==> src/rtl/font_scroll_pkg.sv <==
// Shared encodings for the font ROM scan sequencer.
package font_scroll_pkg;

  typedef enum logic [1:0] {
    MODE_LOOP     = 2'd0,
    MODE_ONESHOT  = 2'd1,
    MODE_PINGPONG = 2'd2,
    MODE_REVLOOP  = 2'd3
  } mode_t;

  typedef enum logic [1:0] {
    ST_IDLE  = 2'd0,
    ST_RUN   = 2'd1,
    ST_PAUSE = 2'd2,
    ST_DONE  = 2'd3
  } state_t;

  typedef enum logic {
    DIR_UP   = 1'b0,
    DIR_DOWN = 1'b1
  } dir_t;

endpackage

==> src/rtl/scroll_step_div.sv <==
// Tick prescaler: emits one step pulse every speed+1 enabled ticks.
module scroll_step_div #(
  parameter int SW = 3
) (
  input  logic          clk,
  input  logic          reset,
  input  logic          clr,
  input  logic          en,
  input  logic          tick,
  input  logic [SW-1:0] speed,
  output logic          step
);

  logic [SW-1:0] div;

  assign step = en && tick && (div == speed);

  // clr has priority so a start in the same clk discards the tick.
  always_ff @(posedge clk or posedge reset) begin
    if (reset) begin
      div <= '0;
    end else if (clr) begin
      div <= '0;
    end else if (en && tick) begin
      div <= step ? '0 : div + 1'b1;
    end
  end

endmodule

==> src/rtl/font_scroll_ctrl.sv <==
// Steps the font ROM address through a programmable window at a tick-derived
// rate, in one of four scan modes, and registers the ROM data onto the LEDs.
module font_scroll_ctrl
  import font_scroll_pkg::*;
#(
  parameter int AW = 5,
  parameter int DW = 10,
  parameter int SW = 3
) (
  input  logic          clk,
  input  logic          reset,
  input  logic          tick,
  input  logic          start,
  input  logic          pause,
  input  logic [1:0]    mode,
  input  logic [AW-1:0] first_adr,
  input  logic [AW-1:0] last_adr,
  input  logic [SW-1:0] speed,
  output logic [AW-1:0] rom_adr,
  input  logic [DW-1:0] rom_dat,
  output logic [DW-1:0] led,
  output logic          busy,
  output logic          done
);

  typedef struct packed {
    logic [AW-1:0] adr;
    dir_t          dir;
    logic          fin;
  } step_t;

  // Window bounds are sampled here, so config changes land on the next step.
  function automatic step_t next_step(input mode_t m, input dir_t d,
                                      input logic [AW-1:0] a,
                                      input logic [AW-1:0] f,
                                      input logic [AW-1:0] l);
    step_t r;
    r.adr = a;
    r.dir = d;
    r.fin = 1'b0;
    if (a < f || a > l) begin
      r.adr = (m == MODE_REVLOOP) ? l : f;
      r.dir = (m == MODE_REVLOOP) ? DIR_DOWN : DIR_UP;
    end else begin
      case (m)
        MODE_LOOP: r.adr = (a == l) ? f : a + 1'b1;
        MODE_ONESHOT: begin
          if (a == l) r.fin = 1'b1;
          else        r.adr = a + 1'b1;
        end
        MODE_PINGPONG: begin
          if (d == DIR_UP) begin
            if (a == l) begin
              r.dir = DIR_DOWN;
              if (f != l) r.adr = l - 1'b1;
            end else begin
              r.adr = a + 1'b1;
            end
          end else begin
            if (a == f) begin
              r.dir = DIR_UP;
              if (f != l) r.adr = f + 1'b1;
            end else begin
              r.adr = a - 1'b1;
            end
          end
        end
        default: r.adr = (a == f) ? l : a - 1'b1;
      endcase
    end
    return r;
  endfunction

  state_t state, state_n;
  dir_t   dir;
  step_t  nx;
  logic   start_ok, en, step, done_n;

  assign start_ok = start && (first_adr <= last_adr);
  assign en       = (state == ST_RUN) && !pause && !start_ok;
  assign busy     = (state == ST_RUN) || (state == ST_PAUSE);

  scroll_step_div #(.SW(SW)) u_div (
    .clk   (clk),
    .reset (reset),
    .clr   (start_ok),
    .en    (en),
    .tick  (tick),
    .speed (speed),
    .step  (step)
  );

  always_comb begin
    nx      = next_step(mode_t'(mode), dir, rom_adr, first_adr, last_adr);
    state_n = state;
    done_n  = 1'b0;
    if (start_ok) begin
      state_n = ST_RUN;
    end else begin
      case (state)
        ST_RUN: begin
          if (pause) begin
            state_n = ST_PAUSE;
          end else if (step && nx.fin) begin
            state_n = ST_DONE;
            done_n  = 1'b1;
          end
        end
        ST_PAUSE: if (!pause) state_n = ST_RUN;
        default: state_n = state;
      endcase
    end
  end

  always_ff @(posedge clk or posedge reset) begin
    if (reset) begin
      state   <= ST_IDLE;
      rom_adr <= '0;
      dir     <= DIR_UP;
      led     <= '0;
      done    <= 1'b0;
    end else begin
      state <= state_n;
      done  <= done_n;
      led   <= (state != ST_IDLE) ? rom_dat : '0;
      if (start_ok) begin
        rom_adr <= (mode_t'(mode) == MODE_REVLOOP) ? last_adr : first_adr;
        dir     <= (mode_t'(mode) == MODE_REVLOOP) ? DIR_DOWN : DIR_UP;
      end else if (step) begin
        rom_adr <= nx.adr;
        dir     <= nx.dir;
      end
    end
  end

endmodule

==> config.mk <==
export PLATFORM = ihp-sg13g2
export DESIGN_NAME = font_scroll_ctrl
export DESIGN_NICKNAME = d
export VERILOG_FILES = /design/src/rtl/font_scroll_pkg.sv /design/src/rtl/scroll_step_div.sv /design/src/rtl/font_scroll_ctrl.sv
export SDC_FILE = /design/constraint.sdc
export NUM_CORES = 1
export LEC_CHECK = 0
export ABC_AREA = 1
export BUFFER_PORTS_ARGS = -buffer_cell sg13g2_buf_2
export CORE_ASPECT_RATIO = 0.9
export CORE_MARGIN = 25
export CORE_UTILIZATION = 35
export CTS_CLUSTER_SIZE = 6
export DETAILED_ROUTE_END_ITERATION = 16
export SYNTH_ARGS = -nofsm -noshare
export SYNTH_HDL_FRONTEND = slang
export SYNTH_HIERARCHICAL = 1
export SYNTH_SLANG_ARGS = --single-unit
==> constraint.sdc <==
create_clock -name clk -period 1.4 [get_ports clk]
set_input_delay 0.07 -clock clk [delete_from_list [all_inputs] [get_ports clk]]
set_output_delay 0.07 -clock clk [all_outputs]
set_load 0.02 [all_outputs]
Word level (Yosys, flattened, before mapping)
Index checks and enable logic that the tools add are counted.
{ "word_totals": {"regBits": 22, "in_bits": 30, "out_inout_bits": 17, "word_cells": 81} }
{ "classes": {"addsub": 5, "n_lt_le_gt_ge": 3, "eq_ne": 14, "muxes": 34, "reduce_logical": 19} }
{ "ops": {"columns": ["operator", "count"], "rows": [
  ["two-way mux 5 bit", 10],
  ["case mux 5 bit (3 select lines)", 1],
  ["two-way mux 1 bit", 12],
  ["two-way mux 6 bit", 2],
  ["inequality test 6 bit (second input constant)", 2],
  ["adder 5 x 1 -> 5 bit (second input constant)", 2],
  ["equality test 5 bit", 2],
  ["two-way mux 10 bit", 1],
  ["subtractor 5 x 1 -> 5 bit (second input constant)", 2],
  ["two-way mux 3 bit", 3],
  ["two-way mux 2 bit", 4],
  ["equality test 2 bit (second input constant)", 3],
  ["logical AND 1 bit", 6],
  ["nonzero test 2 bit", 3],
  ["nonzero test 3 bit", 2],
  ["greater-than comparator 5 bit", 1],
  ["less-or-equal comparator 5 bit", 1],
  ["< comparator 5 bit", 1],
  ["inequality test 5 bit", 1],
  ["equality test 2 x 1 -> 1 bit (second input constant)", 2],
  ["inequality test 4 x 3 -> 1 bit (second input constant)", 1],
  ["inequality test 4 bit (second input constant)", 1],
  ["case mux 2 bit (2 select lines)", 1],
  ["AND reduction 4 bit", 1],
  ["8 further kinds", 10]
]} }

Logic depth before layout (Yosys ltp)
Gate-level depths: netlist of run 1.
{ "logic_depth": {"ltp_word": 11, "ltp_mapped": 20, "mapped_depth_nobuf": 20} }

Cells and area by module
The synthesis of run 1 kept the hierarchy.
{ "modules_own_cells": {"columns": ["module", "n_inst", "cells_each", "area_each_um2", "seq_area_each_um2"], "rows": [
  ["font_scroll_ctrl", 1, 296, 3249.6, 930.8],
  ["scroll_step_div", 1, 26, 373.8, 147.0]
]} }

Least setup slack after synthesis of run 1
OpenSTA, ideal clock, no wires.
{ "synth_timing": {"path_type": "input-to-reg", "start": "in first_adr[4]", "end": "reg state[0]", "setup_ns": 0.119, "arrival_time_ns": 1.281, "required_ns": 1.281, "path_slack_ns": 0.000, "stages": 18, "n_path_buf": 0, "path_cell_list": "inv_1 o21ai_1 nor2_1 nand2_1 nand2_1 nand2_1 nand2_2 inv_1 nor3_2 nand2_2 nor2_1 nand2_2 inv_1 nand4_1 nand2_1 nand2_1 nand2_1 nand2_1"} }
{ "synth_via": {"elab_chain_len": 9, "word_cells_on_any_way": 15, "cone_classes": "order compare (2); eq/ne (2); mux (2); reduce/logical (9)"} }
{ "synth_rtl": {"columns": ["item", "line", "source"], "rows": [
  ["start, declared", "font_scroll_ctrl.sv:16", "input logic [AW-1:0] first_adr,"],
  ["less-or-equal comparator 5 bit", "font_scroll_ctrl.sv:79", "assign start_ok = start && (first_adr <= last_adr);"],
  ["logical AND 1 bit", "font_scroll_ctrl.sv:79", null],
  ["via start_ok", "font_scroll_ctrl.sv:77", "logic start_ok, en, step, done_n;"],
  ["zero test 1 bit", "font_scroll_ctrl.sv:80", "assign en = (state == ST_RUN) && !pause && !start_ok;"],
  ["logical AND 1 bit", "font_scroll_ctrl.sv:80", null],
  ["via en", "font_scroll_ctrl.sv:77", null],
  ["logical AND 1 bit (2 in a row)", "scroll_step_div.sv:16", "assign step = en && tick && (div == speed);"],
  ["via step", "font_scroll_ctrl.sv:77", null],
  ["logical AND 1 bit", "font_scroll_ctrl.sv:104", "end else if (step && nx.fin) begin"],
  ["inequality test 4 x 3 -> 1 bit (no line)", null, null],
  ["AND reduction 3 bit (no line)", null, null],
  ["end signal, assigned", "font_scroll_ctrl.sv:123", "state <= state_n;"],
  ["end, declared", "font_scroll_ctrl.sv:74", "state_t state, state_n;"]
]} }
The timed path passes the listed nets, and every way through them passes these cells.
A chain may end at the register's enable or synchronous reset.

Worst setup path after layout of run 1
{ "layout_timing": {"start": "reg rom_adr[3]", "end": "reg rom_adr[1]"} }
{ "layout_via": {"elab_chain_len": 7, "word_cells_on_any_way": 18, "cone_classes": "order compare (2); eq/ne (5); mux (9); reduce/logical (2)"} }
{ "layout_rtl": {"columns": ["item", "line", "source"], "rows": [
  ["start, declared", "font_scroll_ctrl.sv:19", "output logic [AW-1:0] rom_adr,"],
  ["start signal, assigned", "font_scroll_ctrl.sv:127", "rom_adr <= (mode_t'(mode) == MODE_REVLOOP) ? last_adr : first_adr;"],
  ["start signal, assigned", "font_scroll_ctrl.sv:130", "rom_adr <= nx.adr;"],
  ["equality test 5 bit, on equally long branches", null, null],
  ["two-way mux 5 bit, on equally long branches", "font_scroll_ctrl.sv:53, font_scroll_ctrl.sv:60", null],
  ["two-way mux 6 bit", "font_scroll_ctrl.sv:52", "if (d == DIR_UP) begin"],
  ["case mux 5 bit (3 select lines)", "font_scroll_ctrl.sv:45", "case (m)"],
  ["two-way mux 6 bit", "font_scroll_ctrl.sv:41", "if (a < f || a > l) begin"],
  ["two-way mux 5 bit", "font_scroll_ctrl.sv:129", "end else if (step) begin"],
  ["two-way mux 5 bit", "font_scroll_ctrl.sv:126", "if (start_ok) begin"]
]} }
Several ways; a longest one is shown, not always the timed one. The select of a mux whose other input is x is not followed.

==> impl_metrics.csv, run 1 <==
group,metric,value,unit
outcome,outcome,"finished clean",
final_layout,final_nets,481,
die,num_rows,25,
sta,drv_fanout,0,
routing,viasPerCell,5.22,
sta,fmax,725,MHz
hold_path,hp-start,"rom_dat[6]",
yosys,yosysSeqAreaShare,29.7,%
yosys,ys_ff_latch,22,
hold_path,worstHoldPathType,"input pin to register",
final_layout,final_cell_mix,"nand2_1 (90), buf_1 (62), buf_2 (52)",
worst_setup_path,worstSetupPathType,"register to register",
final_layout,syn_to_final_growth,35.3,%
global_route,antenna_found_initial,0,
routing,dr.pass1.iters,4,
final_layout,mostFrequentLayoutCell,"nand2_1",
die,ioPinCount,47,
power,power_density,684,nW/um^2
final_layout,utilization,48.7,%
cts,numCtsBuffers,5,
yosys,ys_warn_count,4,
routing,metal2_length,5150,um
routing,wl_per_cell,20.5,um
worst_setup_path,r2r-end,"rom_adr[1]",
sta,skew,2.49,ps
placed_design,dp_hpwl,7820,um
worst_setup_path,required,1470,ps
cts,h-tree-depth,2,
worst_setup_path,reg2regPathDepth,12,
worst_setup_path,worstPathArrival,1450,ps
hold_path,holdPathStages,2,
global_route,grt_pass1_wl,14400,um
routing,dr_wl_metal4,304,um
final_layout,antenna_cells,0,
cts,ctsHoldBuffers,0,
worst_setup_path,timing.rr.start,"rom_adr[3]",
cts,cts_tree,"built",
die,tap_cells,0,
yosys,synth-simple-area-share,51.1,%
worst_setup_path,startpoint_type,"register",
routing,metal3_length,3770,um
yosys,syn_area,3620,sq um
cts,cts.sinks,22,
worst_setup_path,path_max_fanout,5,
power,p_leak,340,nW
routing,drcViolationCount,0,
global_route,grt_start_max_net_pins,9,
sta,worst_slew_pin_slew,299,ps
final_layout,fill_cells,657,
cts,clockBufferDepth,2,
yosys,synth.top_cell.area_share,29.7,%
routing,drtAntennaViolNets,0,
global_route,track_usage,5.46,%
yosys,synthXorXnorAreaFrac,5.21,%
flow_run,cap_violations,0,
yosys,synth_compound_gate_area_share,8.31,%
global_route,grt_overflow,0,
sta,hold_viol,0,
sta,setup_viol,0,
die,die_y,147,um
routing,vias,2353,
die,die_w,157,um
worst_setup_path,cp-end-kind,"register",
cts,root_buffer,"buf_4",
yosys,ys_types,24,
hold_path,holdPathEnd,"led[6]",
routing,drt_wl_total,9230,um
yosys,yosys.area.top_type,"dfrbpq_1",
global_route,grt_pass1_vias,2426,
power,vdd_ir_drop_max,5500,uV
sta,final_max_slew_viol_count,0,
sta,slew_headroom,88.1,%
placed_design,placed_cells,434,
yosys,synth_comb_area_leader,"simple AND/OR/NAND/NOR gates",
sta,period_minus_slack,1380,ps
cts,clock_latency,190,ps
worst_setup_path,reg2reg_slack,20,ps
sta,fin_crit_sh,98.5,%
yosys,synth.area.mux_share,0,%
yosys,syn_inst,322,
cts,clk_pin_slew,40,ps
routing,drt_iter0_markers,154,
final_layout,stdcell_count,451,
sta,rsz0062_at_grt,"yes",
final_layout,layout-drive-gt1-share,27.3,%
yosys,synth.avg_cell_area,11.3,sq um
yosys,syn_nets,352,
yosys,synth_area_leaders,"dfrbpq_1 (30%), nand2_1 (20%), nor2_1 (7.2%)",
routing,top_layer,"Metal4",
die,coreArea,10100,sq um
die,start_util,36.0,%
placed_design,gp_congestion,0.492,
die,dieArea,23000,sq um
placed_design,port_buffers,46,
-- kinds of logic after synthesis --
group / Yosys count
AND/OR/NAND/NOR: 222
AO/OA/AOI/OAI: 33
buffers and inverters: 32
flip-flops: 22
XOR/XNOR: 13
-- per-stage QoR --
step	power, mW	TNS, ps	setup slack, ps	hold WS [ps]	area, sq um
4_1_cts	3.20	0	4.96	18.6	4720
3_5_place_dp	2.88	-741	-103	225	4570
3_3_place_gp	2.86	-622	-88.3	223	4570
6_report	3.35	0	21.4	28.4	4900
2_1_floorplan	2.27	0	6.32	160	3630
5_1_grt	3.59	-486	-84.4	6.72	4900
-- per-layer routing --
| layer | vias to the layer above | track usage (%) |
|---|---|---|
| Metal1 | 1295 | - |
| Metal2 | 1004 | 14.1 |
| Metal3 | 54 | 8.36 |
| Metal4 | 0 | 0 |
| Metal5 | - | 0 |
-- flip-flops by register name, indices dropped and copies added, names as in the netlist --
| register | cells |
|---|---|
| state | 2 |
| rom_adr | 5 |
| done | 1 |
| u_div/div | 3 |
| led | 10 |
| dir | 1 |
-- worst max-delay path: stages, from the launching register on --
cell	delay, ps
dfrbpq_2	240
inv_8	40
buf_16	70
a22oi_1	90
nor2b_2	160
nand3_1	140
nand2_1	60
nand3_1	110
nor2b_2	130
nor2_2	80
inv_4	70
nand2_2	60
nand2_2	30
-- cell type report --
| cell class | instances | area [sq um] | share of cell area, % |
|---|---|---|---|
| sequential | 22 | 1090 | 22.1 |
| timing repair buffer | 123 | 1110 | 22.7 |
| multi-input combinational | 268 | 2420 | 49.4 |
| inverter | 31 | 201 | 4.11 |
| clock inverter | 2 | 10.9 | 0.222 |
| clock buffer | 5 | 72.6 | 1.48 |
-- worst max path at each step --
stage / startpoint / end / cells after the start
finish: rom_adr[3] / rom_adr[1] / 12
global route: rom_adr[3] / rom_adr[1] / 12
global placement: first_adr[2] / state[1] / 20
CTS: rom_adr[3] / state[0] / 12
floorplan: rom_adr[3] / rom_adr[3] / 11
detailed placement: first_adr[4] / state[0] / 20
-- synth_stat cells --
cell type,n
and2_1,3
inv_2,2
a21oi_1,14
nor2b_2,3
buf_2,1
inv_8,1
o21ai_1,18
nand3_1,18
nor3_1,5
nor2b_1,17
xnor2_1,9
nor3_2,2
inv_4,2
nand2b_1,6
dfrbpq_1,22
nor2_2,3
inv_1,26
xor2_1,4
nand2_1,102
a22oi_1,1
nor2_1,36
nand4_1,6
nand3b_1,4
nand2_2,17
-- what timing repair did --
action,in CTS,in global routing
pin swaps,1,11
setup buffers,5,6
endpoints found under the setup margin,9,9
gates resized for setup,8,28
-- power breakdown --
part	total (mW)	switching [mW]	internal, mW
clock	0.273	0.137	0.136
sequential	1.29	0.127	1.16
combinational	1.79	0.983	0.811
No activity file was read; power rests on OpenSTA's default activity.
==> run 2, diff against run 1 <==
--- a/config.mk
+++ b/config.mk
@@ -7,7 +7,6 @@
 export LEC_CHECK = 0
 export ABC_AREA = 1
 export BUFFER_PORTS_ARGS = -buffer_cell sg13g2_buf_2
-export CORE_ASPECT_RATIO = 0.9
 export CORE_MARGIN = 25
 export CORE_UTILIZATION = 35
 export CTS_CLUSTER_SIZE = 6
==> impl_metrics.csv, run 2 (synthesized netlist as in run 1, its figures left out) <==
group,metric,value,unit
outcome,outcome,"finished clean",
cts,clock_latency,190,ps
routing,dr.pass1.iters,4,
worst_setup_path,worstPathArrival,1480,ps
placed_design,gp_congestion,0.470,
power,comb_power_share,53.2,%
power,power_density,681,nW/um^2
cts,clk_pin_slew,40,ps
sta,fin_tns_setup,0,ps
worst_setup_path,cp-end-kind,"register",
cts,numCtsBuffers,5,
sta,drv_fanout,0,
cts,clockBufferDepth,2,
routing,drt_iter0_markers,128,
routing,drcViolationCount,0,
die,ioPinCount,47,
global_route,grt_start_max_net_pins,9,
final_layout,reg_top3,"led (10), rom_adr (5), u_div/div (3)",
cts,cts_tree,"built",
power,p_leak,339,nW
cts,cts.sinks,22,
sta,fin_crit_sh,99.6,%
final_layout,layout-drive-gt1-share,29.1,%
routing,vias,2346,
placed_design,placed_cell_area,4540,sq um
cts,root_buffer,"buf_4",
hold_path,worstHoldPathType,"input pin to register",
routing,viasPerCell,5.25,
routing,wl_per_cell,20.5,um
power,power,3.30,mW
cts,h-tree-depth,2,
power,seq_power_share,38.8,%
sta,final_max_slew_viol_count,0,
worst_setup_path,slowest_stage,"dfrbpq_2",
final_layout,final_nets,477,
routing,drt_wl_total,9160,um
worst_setup_path,startpoint_type,"register",
sta,period_minus_slack,1400,ps
power,p_switching,1.24,mW
sta,skew,3.92,ps
power,vdd_ir_drop_max,12400,uV
die,coreArea,9950,sq um
die,num_rows,26,
sta,slew_headroom,88.4,%
final_layout,largest_reg_flops,10,
worst_setup_path,required,1480,ps
power,p_int,2.06,mW
die,dieArea,23000,sq um
final_layout,fin_area,4850,sq um
sta,setup_viol,0,
power,power_frac_clock,8.0,%
worst_setup_path,cpMostUsedCell,"nand3_1",
final_layout,syn_to_final_growth,33.8,%
die,die_w,152,um
worst_setup_path,max_stage_delay,220,ps
final_layout,antenna_cells,0,
worst_setup_path,path_cells,"inv_4 > buf_8 > a22oi_1 > nor2b_2 > nand3_1 > buf_4 > buf_8 > nand2_2 > nand3_1 > nand2_1 > nand3_1 > nand2_1 > nand2_2",
final_layout,final_cell_mix,"nand2_1 (85), buf_1 (61), buf_2 (52)",
sta,hold_viol,0,
sta,rsz0062_at_grt,"yes",
placed_design,dp_hpwl,7770,um
worst_setup_path,path_max_fanout,4,
sta,fmax,717,MHz
placed_design,port_buffers,46,
worst_setup_path,worstSetupPathType,"register to register",
final_layout,utilization,48.7,%
global_route,antenna_found_initial,0,
global_route,grt_overflow,0,
power,p_sw_share,37.6,%
flow_run,cap_violations,0,
routing,drtAntennaViolNets,0,
final_layout,regMostFlops,"led",
global_route,track_usage,5.34,%
die,tap_cells,0,
global_route,grt_pass1_vias,2351,
die,start_util,36.4,%
final_layout,mostFrequentLayoutCell,"nand2_1",
cts,ctsHoldBuffers,0,
final_layout,fill_cells,651,
die,die_y,152,um
sta,worst_slew_pin_slew,290,ps
global_route,grt_pass1_wl,14500,um
-- run 2: changes by cell type in the layout (fill, tap and decap cells not counted), sizes merged --
| cell | delta |
|---|---|
| buf | -4 |
-- run 2: worst paths after layout --
| path | slack, ps | endpoint | depth (start not counted) | startpoint |
|---|---|---|---|---|
| worst min register to register | 320 | state[1] | 2 | state[1] |
| worst max register to register | 5 | rom_adr[1] | 13 | rom_adr[2] |
| max in group asynchronous | 890 | state[0] | 3 | reset |
| worst max-delay path | 5 | rom_adr[1] | 13 | rom_adr[2] |
| worst min-delay path | 30 | led[2] | 2 | rom_dat[2] |
| min in group asynchronous | 130 | u_div/div[2] | 2 | reset |
-- run 2: power groups by stage --
| stage | clock network (mW) | registers (mW) | logic, mW |
|---|---|---|---|
| 2_1_floorplan | 0 | 1.36 | 0.917 |
| 3_3_place_gp | 0 | 1.28 | 1.56 |
| 3_5_place_dp | 0 | 1.28 | 1.58 |
| 4_1_cts | 0.277 | 1.28 | 1.60 |
| 5_1_grt | 0.301 | 1.30 | 1.94 |
| 6_report | 0.264 | 1.28 | 1.76 |
-- run 2: area by class of cell --
| class | count | area, sq um | area share (%) |
|---|---|---|---|
| clock buffers | 5 | 72.6 | 1.50 |
| clock inverters | 2 | 10.9 | 0.225 |
| inverters | 31 | 205 | 4.23 |
| multi-input cells | 268 | 2450 | 50.4 |
| repair buffers | 119 | 1030 | 21.2 |
| flip-flops and latches | 22 | 1090 | 22.4 |
-- run 2: worst max-delay path: cells and delay by family (launching register included) --
| kind | cells | cell delay, ps |
|---|---|---|
| compound gates | 1 | 110 |
| buf+inv | 4 | 320 |
| flops | 1 | 220 |
| simple gates | 8 | 640 |
-- run 2: timing repair --
| action | CTS | global route |
|---|---|---|
| pin swaps | 1 | 18 |
| setup buffers | 0 | 7 |
| gates resized for setup | 5 | 41 |
| hold endpoints to repair | 0 | 0 |
| endpoints found under the setup margin | 8 | 9 |
-- run 2: through the flow --
| step | setup WS, ps | instances | hold slack, ps |
|---|---|---|---|
| 3_5_place_dp | -152 | 433 | 224 |
| 4_1_cts | 8.29 | 440 | 17.0 |
| 6_report | 4.95 | 447 | 26.1 |
| 2_1_floorplan | 6.32 | 322 | 160 |
| 3_3_place_gp | -100 | 433 | 223 |
| 5_1_grt | -70.5 | 447 | 7.76 |
-- run 2: metal layers --
layer	vias to the layer above	global-route usage, %	wire (um)
Metal4	2	0	133
Metal5	-	0	0
Metal2	1027	14.1	5430
Metal1	1283	-	-
Metal3	34	7.93	3600
==> run 3, diff against run 2 <==
--- a/config.mk
+++ b/config.mk
@@ -5,8 +5,7 @@
 export SDC_FILE = /design/constraint.sdc
 export NUM_CORES = 1
 export LEC_CHECK = 0
-export ABC_AREA = 1
-export BUFFER_PORTS_ARGS = -buffer_cell sg13g2_buf_2
+export BUFFER_PORTS_ARGS = -buffer_cell sg13g2_buf_4
 export CORE_MARGIN = 25
 export CORE_UTILIZATION = 35
 export CTS_CLUSTER_SIZE = 6
==> impl_metrics.csv, run 3 <==
group,metric,value,unit
power,vdd_ir_drop_max,5000,uV
flow_run,cap_violations,0,
sta,layout_setup_ws,-96.3,ps
worst_setup_path,cp-end-kind,"register",
yosys,synth.area.mux_share,8.18,%
yosys,syn_area,3790,sq um
global_route,antenna_found_initial,0,
yosys,syn_inst,276,
routing,metal2_length,5730,um
die,tap_cells,0,
hold_path,hp-start,"rom_dat[6]",
routing,wl_per_cell,24.8,um
die,ioPinCount,47,
hold_path,holdPathStages,2,
yosys,synth_comb_area_leader,"simple AND/OR/NAND/NOR gates",
die,num_rows,27,
routing,viasPerCell,5.80,
placed_design,placed_cells,394,
global_route,top_usage_layer,"Metal2",
final_layout,final_nets,444,
worst_setup_path,worstSetupPathType,"register to register",
power,p_leak,354,nW
routing,dr_wl_metal4,223,um
yosys,synth.avg_cell_area,13.7,sq um
hold_path,worstHoldPathType,"input pin to register",
global_route,grt_pass1_wl,15800,um
yosys,ys_warn_count,4,
cts,cts.sinks,22,
sta,fin_tns_setup,-477,ps
worst_setup_path,reg2reg_slack,-100,ps
final_layout,regMostFlops,"led",
worst_setup_path,startpoint_type,"register",
sta,slew_headroom,90.1,%
cts,clk_pin_slew,50,ps
global_route,grt_start_max_net_pins,9,
cts,numCtsBuffers,5,
die,start_util,36.0,%
outcome,violations,"setup timing",
sta,worst_slew_pin_slew,249,ps
outcome,outcome,"finished, violations left",
cts,clockBufferDepth,2,
cts,clock_latency,190,ps
routing,drtAntennaViolNets,0,
routing,dr.pass1.iters,4,
final_layout,final_cell_mix,"buf_1 (80), buf_4 (51)",
global_route,grtUsagemetal4,0,%
final_layout,antenna_cells,0,
final_layout,syn_to_final_growth,41.1,%
final_layout,largest_reg_flops,10,
global_route,grt_pass1_vias,2429,
yosys,ys_ff_latch,22,
global_route,grtUsagemetal3,8.76,%
global_route,grt_overflow,0,
final_layout,layout-drive-gt1-share,25.3,%
final_layout,mostFrequentLayoutCell,"buf_1",
routing,metal3_length,4340,um
sta,fmax,668,MHz
yosys,synth-simple-area-share,31.1,%
sta,hold_viol,0,
yosys,synth_compound_gate_area_share,14.0,%
global_route,grtUsagemetal2,15.1,%
die,die_w,154,um
sta,drv_fanout,0,
hold_path,holdPathEnd,"led[6]",
worst_setup_path,r2r-end,"rom_adr[1]",
worst_setup_path,path_max_fanout,6,
routing,drcViolationCount,0,
yosys,yosys_most_used_dff,"dfrbpq_1",
worst_setup_path,worstPathArrival,1570,ps
sta,period_minus_slack,1500,ps
placed_design,gp_congestion,0.495,
sta,rsz0062_at_grt,"yes",
final_layout,utilization,50.8,%
yosys,synth_most_common_cell,"dfrbpq_1",
die,dieArea,23700,sq um
cts,h-tree-depth,2,
yosys,synth_area_leaders,"dfrbpq_1 (28%), mux2_1 (7.7%), xnor2_1 (6.5%)",
power,power,2.79,mW
yosys,yosys.area.top_type,"dfrbpq_1",
worst_setup_path,reg2regPathDepth,11,
sta,fin_crit_sh,107,%
die,die_y,154,um
yosys,synth_commonest_cells,"dfrbpq_1 (22), nor2_1 (20), nor2b_1 (20)",
placed_design,dp_hpwl,8270,um
yosys,syn_nets,306,
routing,drt_wl_total,10300,um
yosys,synthXorXnorAreaFrac,9.57,%
placed_design,port_buffers,46,
worst_setup_path,timing.rr.start,"rom_adr[3]",
yosys,yosysSeqAreaShare,28.4,%
sta,final_max_slew_viol_count,0,
global_route,track_usage,5.79,%
die,coreArea,10500,sq um
cts,ctsHoldBuffers,0,
cts,cts_tree,"built",
sta,skew,5.89,ps
final_layout,stdcell_count,415,
yosys,synth.top_cell.area_share,28.4,%
yosys,ys_types,34,
final_layout,reg_top3,"led (10), rom_adr (5), u_div/div (3)",
routing,drt_iter0_markers,122,
cts,root_buffer,"buf_4",
sta,setup_viol,8,
routing,vias,2408,
power,power_density,521,nW/um^2
worst_setup_path,required,1480,ps
run 3: cell count changes in the layout (fill, tap and decap cells not counted), moves of 7 or more:
cell / previous run / this run
xnor2_1: 9 / 17
nand2b_1: 6 / 19
nand2_1: 85 / 14
nor2_2: 11 / 1
inv_2: 7 / 0
mux2_1: 0 / 16
buf_1: 61 / 80
nand3_1: 18 / 9
buf_4: 8 / 51
nand2_2: 34 / 5
a221oi_1: 0 / 7
nor2_1: 28 / 19
buf_2: 52 / 16
run 3: what timing repair did:
item                                    4_1_cts  5_1_grt
pin swaps                                    19       26
hold endpoints to repair                      0        0
setup buffers                                13        4
resized for setup                            13       29
endpoints found under the setup margin        8       10
run 3: power breakdown:
group          switching (mW)  total (mW)  internal [mW]
Sequential             0.0770        1.10           1.02
Clock                   0.147       0.292          0.144
Combinational           0.701        1.40          0.698
run 3: cells by family after synthesis:
family	Yosys count
buffers and inverters	33
XOR/XNOR	25
AO/OA/AOI/OAI	52
AND/OR/NAND/NOR	127
flip-flops	22
multiplexers	17
run 3: layout make-up:
type | instances | area, sq um
flip-flops and latches | 22 | 1080
clock inverters | 2 | 10.9
repair buffers | 147 | 1550
inverters | 17 | 111
clock buffers | 6 | 79.8
multi-input cells | 221 | 2520
fillers | 649 | 5180
run 3: worst max-delay path: stages (launching register included):
cell and delay, ps:
dfrbpq_2 230, xnor2_1 110, nand3_1 130, nor3_2 140, buf_2 120, mux2_2 110
nand2_2 50, a221oi_1 140, buf_2 140, buf_2 90, nand2_2 50, nand3_1 40
run 3: how the worst max path moves through the flow:
| stage | from | to | slack (ps) | cells past startpoint |
|---|---|---|---|---|
| 6_report | rom_adr[3] | rom_adr[1] | -100 | 11 |
| 5_1_grt | rom_adr[4] | rom_adr[4] | -180 | 8 |
| 4_1_cts | rom_adr[3] | rom_adr[4] | -70 | 9 |
| 3_5_place_dp | last_adr[1] | rom_adr[0] | -240 | 15 |
| 3_3_place_gp | last_adr[1] | rom_adr[0] | -150 | 15 |
| 2_1_floorplan | first_adr[0] | rom_adr[4] | -170 | 14 |
run 3: metrics by stage:
stage	instance area (sq um)	hold slack (ps)	worst slack [ps]
2_1_floorplan	3900	160	-170
3_3_place_gp	4910	223	-152
3_5_place_dp	4910	225	-238
4_1_cts	5170	19.2	-68.6
5_1_grt	5350	12.4	-175
6_report	5350	23.0	-96.3
run 3: layer usage:
metal | up-vias | part of all wire, %
Metal4 | 0 | 2.2
Metal2 | 1110 | 56
Metal5 | - | 0
Metal3 | 49 | 42
Metal1 | 1249 | -
